File: config.mk
export PLATFORM = asap7
export DESIGN_NAME = alu_arbiter
export DESIGN_NICKNAME = d
export VERILOG_FILES = /design/src/rtl/alu_arbiter.sv
export SDC_FILE = /design/constraint.sdc
export NUM_CORES = 1
export LEC_CHECK = 0
export ABC_AREA = 1
export BUFFER_PORTS_ARGS = -buffer_cell BUFx3_ASAP7_75t_R
export CAP_MARGIN = 20
export CORE_ASPECT_RATIO = 1.5
export CORE_UTILIZATION = 45
export CORNER = TC
export DETAILED_ROUTE_END_ITERATION = 8
export PLACE_DENSITY = 0.77
export SYNTH_ARGS = -nofsm -noshare
export SYNTH_HDL_FRONTEND = slang
export SYNTH_SLANG_ARGS = --single-unit
File: constraint.sdc
# times in ps, capacitances in fF
create_clock -name clk -period 690 [get_ports clk]
set_clock_uncertainty 10 [all_clocks]
set_input_delay 34.5 -clock clk [delete_from_list [all_inputs] [get_ports clk]]
set_output_delay 34.5 -clock clk [all_outputs]
set_load 2 [all_outputs]
File: src/rtl/alu_arbiter.sv
// Two-requester round-robin front end for the team ALU. One operation is in
// flight at a time (IDLE -> EXEC -> RESP), and a saturating counter tracks completions.

module alu (
  input  logic [1:0]  control,
  input  logic [31:0] input_a,
  input  logic [31:0] input_b,
  output logic [31:0] result,
  output logic        overflow,
  output logic        carry,
  output logic        negative,
  output logic        zero
);

  logic        sub;
  logic [31:0] b_eff;
  logic [32:0] sum;

  // SUB is a + ~b + 1, so carry is the no-borrow indication.
  always_comb begin
    sub      = (control == 2'b01);
    b_eff    = sub ? ~input_b : input_b;
    sum      = {1'b0, input_a} + {1'b0, b_eff} + {32'd0, sub};
    result   = '0;
    overflow = 1'b0;
    carry    = 1'b0;
    case (control)
      2'b00, 2'b01: begin
        result   = sum[31:0];
        carry    = sum[32];
        overflow = (input_a[31] == b_eff[31]) && (sum[31] != input_a[31]);
      end
      2'b10:   result = input_a & input_b;
      default: result = input_a | input_b;
    endcase
    negative = result[31];
    zero     = (result == 32'd0);
  end

endmodule

module alu_arbiter (
  input  logic        clk,
  input  logic        rst_n,
  input  logic [1:0]  req_valid,
  output logic [1:0]  req_ready,
  input  logic [1:0]  req_control0,
  input  logic [1:0]  req_control1,
  input  logic [31:0] req_a0,
  input  logic [31:0] req_b0,
  input  logic [31:0] req_a1,
  input  logic [31:0] req_b1,
  output logic        rsp_valid,
  input  logic        rsp_ready,
  output logic        rsp_source,
  output logic [31:0] rsp_result,
  output logic        rsp_overflow,
  output logic        rsp_carry,
  output logic        rsp_negative,
  output logic        rsp_zero,
  output logic        busy,
  output logic [15:0] op_count
);

  localparam logic [1:0] IDLE = 2'd0;
  localparam logic [1:0] EXEC = 2'd1;
  localparam logic [1:0] RESP = 2'd2;

  logic [1:0]  state;
  logic        prio;
  logic        src;
  logic [1:0]  lat_control;
  logic [31:0] lat_a;
  logic [31:0] lat_b;
  logic        grant_any;
  logic        grant_idx;
  logic        accept;
  logic [31:0] alu_result;
  logic        alu_overflow;
  logic        alu_carry;
  logic        alu_negative;
  logic        alu_zero;

  alu u_alu (
    .control  (lat_control),
    .input_a  (lat_a),
    .input_b  (lat_b),
    .result   (alu_result),
    .overflow (alu_overflow),
    .carry    (alu_carry),
    .negative (alu_negative),
    .zero     (alu_zero)
  );

  // Priority holder wins; the other requester is served only when it is alone.
  always_comb begin
    grant_any = 1'b0;
    grant_idx = prio;
    if (req_valid[prio]) begin
      grant_any = 1'b1;
      grant_idx = prio;
    end else if (req_valid[~prio]) begin
      grant_any = 1'b1;
      grant_idx = ~prio;
    end
    req_ready = 2'b00;
    if ((state == IDLE) && rst_n && grant_any) req_ready[grant_idx] = 1'b1;
  end

  assign accept     = |(req_valid & req_ready);
  assign rsp_valid  = (state == RESP);
  assign busy       = (state != IDLE);
  assign rsp_source = src;

  always_ff @(posedge clk) begin
    if (!rst_n) begin
      state        <= IDLE;
      prio         <= 1'b0;
      src          <= 1'b0;
      lat_control  <= 2'b00;
      lat_a        <= '0;
      lat_b        <= '0;
      rsp_result   <= '0;
      rsp_overflow <= 1'b0;
      rsp_carry    <= 1'b0;
      rsp_negative <= 1'b0;
      rsp_zero     <= 1'b0;
      op_count     <= '0;
    end else begin
      case (state)
        IDLE: begin
          if (accept) begin
            src         <= grant_idx;
            lat_control <= grant_idx ? req_control1 : req_control0;
            lat_a       <= grant_idx ? req_a1 : req_a0;
            lat_b       <= grant_idx ? req_b1 : req_b0;
            state       <= EXEC;
          end
        end
        EXEC: begin
          rsp_result   <= alu_result;
          rsp_overflow <= alu_overflow;
          rsp_carry    <= alu_carry;
          rsp_negative <= alu_negative;
          rsp_zero     <= alu_zero;
          state        <= RESP;
        end
        RESP: begin
          // Handing priority to the other requester is what prevents starvation.
          if (rsp_ready) begin
            state <= IDLE;
            prio  <= ~src;
            if (op_count != 16'hFFFF) op_count <= op_count + 16'd1;
          end
        end
        default: state <= IDLE;
      endcase
    end
  end

endmodule
==> impl_metrics.tcl, run 1 <==
set metrics [dict create \
    status "complete, no violations" \
    maxCapViolations 0 \
    clk_latency_ps 81 \
    async_flop_share 0 \
    setup-violations-final 0 \
    cts_setup_buffers 0 \
    start_util 0.4535 \
    route.detailed.drc 0 \
    p_leak_nw 190.5 \
    clk_pin_slew_ps 12 \
    ys_types 35 \
    synth_area_leaders "DFFHQNx1, NOR2x1, AOI21x1" \
    first_global_vias 12540 \
    synthToLayoutAreaGrowth_pct 27.54 \
    place_inst 1674 \
    synth_nets 1515 \
    antenna_cells 0 \
    cp-startpoint "lat_control[1]" \
    min_period_ps 577.4 \
    synth.top_cell.area_share 0.2269 \
    final_core_util 0.5784 \
    place_congestion 0.5989 \
    core_um2 342.9 \
    hold_class "in -> reg" \
    period_share 0.8369 \
    cp-endpoint "rsp_zero" \
    tightest_slew_ps 261.4 \
    timing.reg2reg.setup_slack_ps 113 \
    slowest_stage "DFFHQNx2" \
    drtIter0Drc 359 \
    drive_gt1_frac 0.4088 \
    syn_area_um2 155.5 \
    die_x_um 17.18 \
    synthTopCellsByCount "INVx1, NOR2x1, NAND2x1" \
    wirelength_mm 3.945 \
    hold_viol_final 0 \
    synth_ff_type "DFFHQNx1" \
    yosysSeqAreaShare 0.2269 \
    arrival_ps 627 \
    power.density_nw_per_um2 4447 \
    cts_root_buf "BUFx8" \
    dpl-instance-area_um2 171.8 \
    vias 13220 \
    numCtsBuffers 17 \
    ios 194 \
    timing.final.ws_setup_ps 112.6 \
    reg2reg_depth 20 \
    rsz0062_at_grt "false" \
    post-synth-top-area-cell "DFFHQNx1" \
    crit_chain "BUFx6f > NAND2x2 > BUFx3 > OAI21x1 > INVx1 > FAx1 > INVx1 > NOR3x1 > AOI21x1 > OAI21x1 > NAND2x1 > NAND2x2 > AOI21x1 > AND2x2 > OAI21x1 > NOR2x1 > NAND2x1 > NOR2x1 > NAND2x1 > AOI21x1" \
    hpwl_mm 2.828 \
    grt_max_degree 93 \
    crit_fanout 43 \
    criticalPathCategory "reg -> reg" \
    r2r-start "lat_control[1]" \
    clock.fmax_ghz 1.732 \
    fin_tns_setup_ps 0 \
    synth_seq_cells 121 \
    crit_family "simple AND/OR/NAND/NOR gates" \
    min_path_cells 4 \
    synthCells 1377 \
    die_area_um2 425.5 \
    fin_area_um2 198.4 \
    endpoint_kind "flop" \
    drt-vias-per-instance 6.761 \
    fp.dieH_um 24.77 \
    max-vdd-ir-drop_v 0.002179 \
    portBuffers 193 \
    pre_cts_ws_ps 114.5 \
    wl_per_cell_um 2.017 \
    cp_slowest_stage_delay_ps 69 \
    grt_first_pass_wirelength_mm 6.130 \
    slew_headroom 0.1830 \
    syn_avg_cell_area_um2 0.1129 \
    maxSlewViolCount 0 \
    cp.required_ps 740 \
    clockBufferDepth 2 \
    tritoncts "built" \
    reg2reg_to "rsp_zero" \
    cts.sinks 121 \
    critPathBufInv 4 \
    fin_nets 1913 \
    yosys_warnings 1 \
    crit_path_start_kind "flop" \
    grt_usage 0.1113 \
    h-tree-depth 4 \
    cp_num_cells 20 \
    postRouteAntennaNets 0 \
    synth.most_common_cell "INVx1" \
    grt_overflow 0 \
    rows 84 \
    drtPass1Iterations 4 \
    stdcell_count 1956 \
]
-- tightest hold or removal path, cell delays in order --
cell	delay, ps
BUFx3	14
AO221x1	24
BUFx2	17
AND2x2	17
-- worst min-delay path by stage --
stage | from | to | slack (ps)
after floorplan | op_count[7] | op_count[7] | 41
after global placement | op_count[7] | op_count[7] | 43
after detailed placement | op_count[7] | op_count[7] | 44
after CTS | req_b1[4] | lat_b[4] | 0.07
after global routing | req_a1[18] | lat_a[18] | -0.8
final | req_b1[4] | lat_b[4] | 3
-- cell usage in the layout, fill, tap and decap left out, drive strengths merged, types with 6 or more instances in the layout --
cell type,n
AND3,15
INV,213
NOR3,11
DFFHQN,121
OAI21,111
NOR2,188
OR2,6
OA21,47
XOR2,45
AO21,67
AOI21,122
AO221,66
OA211,27
AND2,98
NAND2,143
BUF,477
NAND3,17
-- routing by layer --
metal | part of all wire | vias up | track usage | routed length (um)
M1 | - | 5309 | - | -
M2 | 0.36 | 7037 | 0.2447 | 1431
M3 | 0.51 | 767 | 0.2351 | 2019
M4 | 0.099 | 107 | 0.03149 | 390
M5 | 0.026 | 2 | 0.02630 | 103
M6 | 0 | 2 | 0 | 0
M7 | 0.00025 | - | 0 | 1
-- repair_timing --
item	4_1_cts	5_1_grt
endpoints found under the hold margin	76	15
hold buffers	235	15
resized for setup	0	0
-- flip-flops by register name, indices dropped and copies added, names as in the netlist --
name	cells
lat_a	32
lat_b	32
rsp_result	32
op_count	16
lat_control	2
state	2
prio	1
rsp_carry	1
rsp_overflow	1
rsp_source	1
rsp_zero	1
-- final cells by class --
class / count / area, um2
Sequential cell: 121 / 35.30
Fill cell: 1682 / 144.6
Tap cell: 168 / 4.899
Inverter: 206 / 9.185
Multi-Input combinational cell: 976 / 104.5
Timing Repair Buffer: 453 / 36.16
Clock inverter: 8 / 0.9623
Clock buffer: 24 / 7.348
-- stage by stage --
step,hold slack [ps],total power [W]
after floorplan,41.38,0.0004643
after global placement,42.61,0.0005057
after detailed placement,43.59,0.0005083
after CTS,0.07323,0.0008794
after global routing,-0.8097,0.0009058
final,3.271,0.0008822
-- logic make-up (layout without fill, tap and decap cells) --
kind of cell | after synthesis | in the layout | synth area share
AOI/OAI and AO/OA | 443 | 443 | 0.3287
buffers and inverters | 280 | 691 | 0.1012
xor gates and xnor gates | 46 | 46 | 0.04781
adders and majority gates | 5 | 5 | 0.004687
and+or+nand+nor | 482 | 482 | 0.2908
DFF | 121 | 121 | 0.2269
-- where the power goes --
group / switching [W] / internal [W] / leakage [nW]
combinational: 0.000155 / 0.000135 / 151
sequential: 0.0000162 / 0.000233 / 27.0
clock: 0.000109 / 0.000234 / 12.5
(Power assumes the default switching activity.)
==> run 2: changes to the inputs <==
--- a/config.mk
+++ b/config.mk
@@ -12,7 +12,7 @@
 export CORE_UTILIZATION = 45
 export CORNER = TC
 export DETAILED_ROUTE_END_ITERATION = 8
-export PLACE_DENSITY = 0.77
+export PLACE_DENSITY = 0.8
 export SYNTH_ARGS = -nofsm -noshare
 export SYNTH_HDL_FRONTEND = slang
 export SYNTH_SLANG_ARGS = --single-unit
==> constraint.sdc (replaced) <==
# times in ps, capacitances in fF
create_clock -name clk -period 490 [get_ports clk]
set_clock_uncertainty 10 [all_clocks]
set_input_delay 24.5 -clock clk [delete_from_list [all_inputs] [get_ports clk]]
set_output_delay 24.5 -clock clk [all_outputs]
set_load 2 [all_outputs]
==> run 2 against run 1 <==
  * The flow now finishes with violations (setup timing)
  * Largest cell class unchanged
  * Via count is 5.1% higher
  * Worst setup slack worse by 120 ps
  * Highest routed layer is now M5
  * Wire length is 6.3% higher
  * Register-to-register slack worse by 120 ps
  * Non-clock buffer count is 107 higher
  * Largest power group unchanged
  * Combinational power is 56% higher
  * Sequential power is 41% higher
  * Worst hold slack better by 4.4 ps
  * Clock power is 41% higher
==> impl_metrics.tcl, run 2 (synthesized netlist as in run 1, its figures left out) <==
set metrics [dict create \
    vias 13900 \
    crit_path_start_kind "flop" \
    power.density_nw_per_um2 6122 \
    reg2reg_depth 18 \
    h-tree-depth 4 \
    core_um2 342.9 \
    pre_cts_ws_ps -9.324 \
    clockBufferDepth 2 \
    die_area_um2 425.5 \
    power_switching_w 0.0004168 \
    crit_chain "INVx5 > NAND2x2 > BUFx12f > BUFx12f > XOR2x1 > XOR2x2 > NOR2x2 > NAND2x2 > NOR2x1 > AND2x2 > NAND2x2 > NAND2x1 > AOI21x1 > AOI21x1 > NAND3x1 > NOR3x1 > NAND2x1 > AOI21x1" \
    layout.cells.most_common "BUFx2" \
    rsz0062_at_grt "true" \
    postRouteAntennaNets 0 \
    max-vdd-ir-drop_v 0.003082 \
    clk_pin_slew_ps 14 \
    start_util 0.4535 \
    wl_m3_mm 2.201 \
    period_share 1.015 \
    place_inst 1733 \
    tritoncts "built" \
    final_core_util 0.6112 \
    stdcell_count 2063 \
    maxCapViolations 0 \
    violations "setup timing" \
    grt_max_degree 102 \
    grt_overflow 0 \
    rows 84 \
    grt_usage 0.1199 \
    drtPass1Iterations 4 \
    drt-vias-per-instance 6.737 \
    wirelength_mm 4.192 \
    criticalPathCategory "reg -> reg" \
    r2r-start "lat_control[0]" \
    timing.final.ws_setup_ps -7.252 \
    hold_viol_final 0 \
    hpwl_mm 2.949 \
    reg2reg_to "rsp_zero" \
    min_from "req_b1[8]" \
    fp.dieH_um 24.77 \
    tightest_slew_ps 250.2 \
    arrival_ps 555 \
    fin_nets 2020 \
    p_leak_nw 210.8 \
    seq_area_um2 35.30 \
    cp.required_ps 547 \
    wl_m4_um 391 \
    cts_root_buf "BUFx8" \
    wl_per_cell_um 2.032 \
    cp_slowest_stage_delay_ps 67 \
    clk_latency_ps 83 \
    multi_input_area_um2 104.8 \
    endpoint_kind "flop" \
    slew_headroom 0.2180 \
    drive_gt1_frac 0.4449 \
    cts.sinks 121 \
    min_path_cells 5 \
    fill_cells 1645 \
    combinationalPowerShare 0.352 \
    antenna_cells 0 \
    place_congestion 0.5636 \
    drtIter0Drc 354 \
    route.detailed.drc 0 \
    grt_first_pass_wirelength_mm 6.610 \
    swShare 0.3248 \
    min_period_ps 497.3 \
    ios 194 \
    status "finished with violations" \
    synthToLayoutAreaGrowth_pct 34.77 \
    total_power_w 0.001283 \
    whs_ps 7.640 \
    reg_top3 "lat_a (32), lat_b (32), rsp_result (32)" \
    wl_m2_mm 1.462 \
    hold_class "in -> reg" \
    setup-violations-final 1 \
    timing.reg2reg.setup_slack_ps -7 \
    power.internal_w 0.0008661 \
    crit_fanout 29 \
    seqPwrFrac 0.273 \
    die_x_um 17.18 \
    slowest_stage "DFFHQNx1" \
    portBuffers 193 \
    maxSlewViolCount 0 \
    p_clk_frac 0.376 \
    whs_endpoint "lat_b[8]" \
    final_cell_mix "BUFx2, BUFx3, INVx1" \
    clock.fmax_ghz 2.011 \
    numCtsBuffers 17 \
    first_global_vias 13460 \
]
## run 2: per-layer routing
| layer | global-route usage | part of all wire |
|---|---|---|
| M2 | 0.2501 | 0.35 |
| M3 | 0.2656 | 0.53 |
| M4 | 0.02904 | 0.093 |
| M5 | 0.03184 | 0.033 |
| M6 | 0 | 0 |
| M7 | 0 | 0 |
## run 2: how the worst max path moves through the flow
stage | start | end | slack, ps | depth (start not counted)
global placement | lat_control[0] | rsp_zero | 2 | 19
finish | lat_control[0] | rsp_zero | -7 | 18
floorplan | lat_control[0] | rsp_zero | -13 | 21
global route | lat_control[0] | rsp_zero | -19 | 21
detailed placement | lat_control[0] | rsp_zero | -9 | 21
CTS | lat_control[0] | rsp_zero | -7 | 21
## run 2: what timing repair did
action / CTS / global route
endpoints found under the setup margin: 2 / 1
resized for setup: 8 / 2
setup buffers: 8 / 5
gates cloned: 2 / 0
endpoints found under the hold margin: 73 / 0
hold buffers: 282 / 0
pin swaps: 11 / 5
## run 2: power groups by stage
stage          combinational [W]  clock, W  sequential (W)
2_1_floorplan           0.000301         0        0.000352
3_3_place_gp            0.000378         0        0.000357
3_5_place_dp            0.000383         0        0.000357
4_1_cts                 0.000441  0.000484        0.000350
5_1_grt                 0.000469  0.000495        0.000351
6_report                0.000451  0.000482        0.000350
## run 2: critical path: cells and delay by family (launching register included)
family / cells / cell delay [ps]
AND/OR/NAND/NOR: 10 / 192
buffers and inverters: 3 / 76
XOR/XNOR: 2 / 72
flip-flops: 1 / 67
AO/OA/AOI/OAI: 3 / 45
## run 2: area by class of cell
type	instances	area share
multi-input combinational	976	0.5001
timing repair buffer	560	0.2230
sequential	121	0.1684
inverter	206	0.04389
clock buffer	22	0.03311
tap	168	0.02337
clock inverter	10	0.008139
## run 2: metrics by stage
step                      setup TNS, ps  area, um2
after floorplan                  -13.06      155.5
after global placement                0      177.6
after detailed placement         -9.324      177.6
after CTS                        -7.491      208.5
after global routing             -19.22      209.6
final                            -7.252      209.6
==> run 3: changes to the inputs <==
--- a/config.mk
+++ b/config.mk
@@ -8,11 +8,13 @@
 export ABC_AREA = 1
 export BUFFER_PORTS_ARGS = -buffer_cell BUFx3_ASAP7_75t_R
 export CAP_MARGIN = 20
+export CELL_PAD_IN_SITES_DETAIL_PLACEMENT = 0
+export CELL_PAD_IN_SITES_GLOBAL_PLACEMENT = 1
 export CORE_ASPECT_RATIO = 1.5
-export CORE_UTILIZATION = 45
+export CORE_UTILIZATION = 41
 export CORNER = TC
 export DETAILED_ROUTE_END_ITERATION = 8
-export PLACE_DENSITY = 0.8
+export PLACE_DENSITY = 0.9
 export SYNTH_ARGS = -nofsm -noshare
 export SYNTH_HDL_FRONTEND = slang
 export SYNTH_SLANG_ARGS = --single-unit
==> run 3 against run 2 <==
  * The run now ends clean
  * Die area is 8.8% higher
  * Highest routed layer unchanged
  * Power decreased by 0.81%
  * Worst hold slack got worse by 1.5 ps
  * Largest power group unchanged
  * Clock power is essentially flat
==> impl_metrics.tcl, run 3 (synthesized netlist as in run 1, its figures left out) <==
set metrics [dict create \
    p_leak_nw 209.8 \
    grt_max_degree 69 \
    antenna_cells 0 \
    clk_pin_slew_ps 13 \
    clock.fmax_ghz 2.089 \
    hold_class "in -> reg" \
    setup-violations-final 0 \
    core_um2 377.2 \
    cp.required_ps 548 \
    first_global_vias 13120 \
    portBuffers 193 \
    min_period_ps 478.6 \
    period_share 0.9767 \
    hpwl_mm 2.994 \
    die_x_um 17.90 \
    drive_gt1_frac 0.4454 \
    numCtsBuffers 17 \
    synthToLayoutAreaGrowth_pct 34.18 \
    grt_first_pass_wirelength_mm 6.459 \
    slew_headroom 0.3254 \
    fin_area_um2 208.7 \
    die_area_um2 462.8 \
    clk_latency_ps 81 \
    criticalPathCategory "reg -> reg" \
    rows 88 \
    cts_root_buf "BUFx8" \
    maxCapViolations 0 \
    fill_cells 1795 \
    final_cell_mix "BUFx2, BUFx3, INVx1" \
    grt_usage 0.1076 \
    status "complete, no violations" \
    drt-vias-per-instance 6.602 \
    wirelength_mm 4.120 \
    clockBufferDepth 2 \
    arrival_ps 537 \
    fp.dieH_um 25.85 \
    drtPass1Iterations 4 \
    ios 194 \
    rsz0062_at_grt "true" \
    cts.sinks 121 \
    route.detailed.drc 0 \
    total_power_w 0.001273 \
    postRouteAntennaNets 0 \
    crit_path_start_kind "flop" \
    tritoncts "built" \
    max-vdd-ir-drop_v 0.003803 \
    tightest_slew_ps 215.9 \
    power.density_nw_per_um2 6099 \
    stdcell_count 2073 \
    dpl-instance-area_um2 177.1 \
    endpoint_kind "flop" \
    fin_nets 2022 \
    grt_overflow 0 \
    start_util 0.4123 \
    hold_viol_final 0 \
    h-tree-depth 4 \
    whs_ps 6.111 \
    vias 13690 \
    reg_top3 "lat_a (32), lat_b (32), rsp_result (32)" \
    place_congestion 0.5542 \
    wl_per_cell_um 1.987 \
    crit_fanout 11 \
    maxSlewViolCount 0 \
    layout.cells.most_common "BUFx2" \
    place_inst 1735 \
    drtIter0Drc 264 \
]
## run 3: final timing paths
kind / start / end / slack [ps] / cells past startpoint
setup / recovery: lat_control[1] / rsp_zero / 11 / 18
hold / removal: rst_n / op_count[11] / 6 / 3
setup reg to reg: lat_control[1] / rsp_zero / 11 / 18
hold reg to reg: op_count[7] / op_count[7] / 43 / 1
## run 3: critical path: stages, from the launching register on
cell,delay (ps)
DFFHQNx2,64
BUFx6f,24
NAND2x2,27
BUFx6f,31
XOR2x2,31
NAND2x1,21
NAND2x2,22
NOR2x1,20
INVx2,13
NOR2x1,22
AND2x2,29
AND3x1,32
NOR2x1,15
AOI21x1,14
AOI21x1,19
NAND3x1,22
NOR3x1,16
NAND2x1,17
AOI21x1,10
## run 3: repair_timing
item	in CTS	in global routing
gates resized for setup	9	9
hold buffers	288	0
endpoints found under the setup margin	1	1
gates cloned	0	1
setup buffers	9	8
hold endpoints to repair	79	0
pin swaps	14	20
## run 3: area by class of cell
class                   instances  area, um2  share of cell area
well taps                     176      5.132             0.02459
repair buffers                562      46.34              0.2220
flip-flops and latches        121      35.30              0.1691
clock inverters                 8     0.8019            0.003843
multi-input cells             976      104.7              0.5016
inverters                     206      9.215             0.04416
clock buffers                  24      7.217             0.03458
## run 3: report_power, final
| part | switching, W | internal (W) |
|---|---|---|
| Sequential | 0.0000217 | 0.000328 |
| Combinational | 0.000227 | 0.000216 |
| Clock | 0.000156 | 0.000323 |
## run 3: routing by layer
metal	wire, um	global-route usage
M6	0	0
M4	358	0.02403
M7	0	0
M3	2122	0.2311
M2	1527	0.2363
M5	111	0.02819
## run 3: stage by stage
stage	setup slack [ps]	util	TNS (ps)
finish	11.41	0.5532	0
global placement	7.284	0.4695	0
CTS	-2.352	0.5497	-2.352
detailed placement	2.354	0.4695	0
floorplan	-13.06	-	-13.06
global route	-8.408	0.5532	-9.891
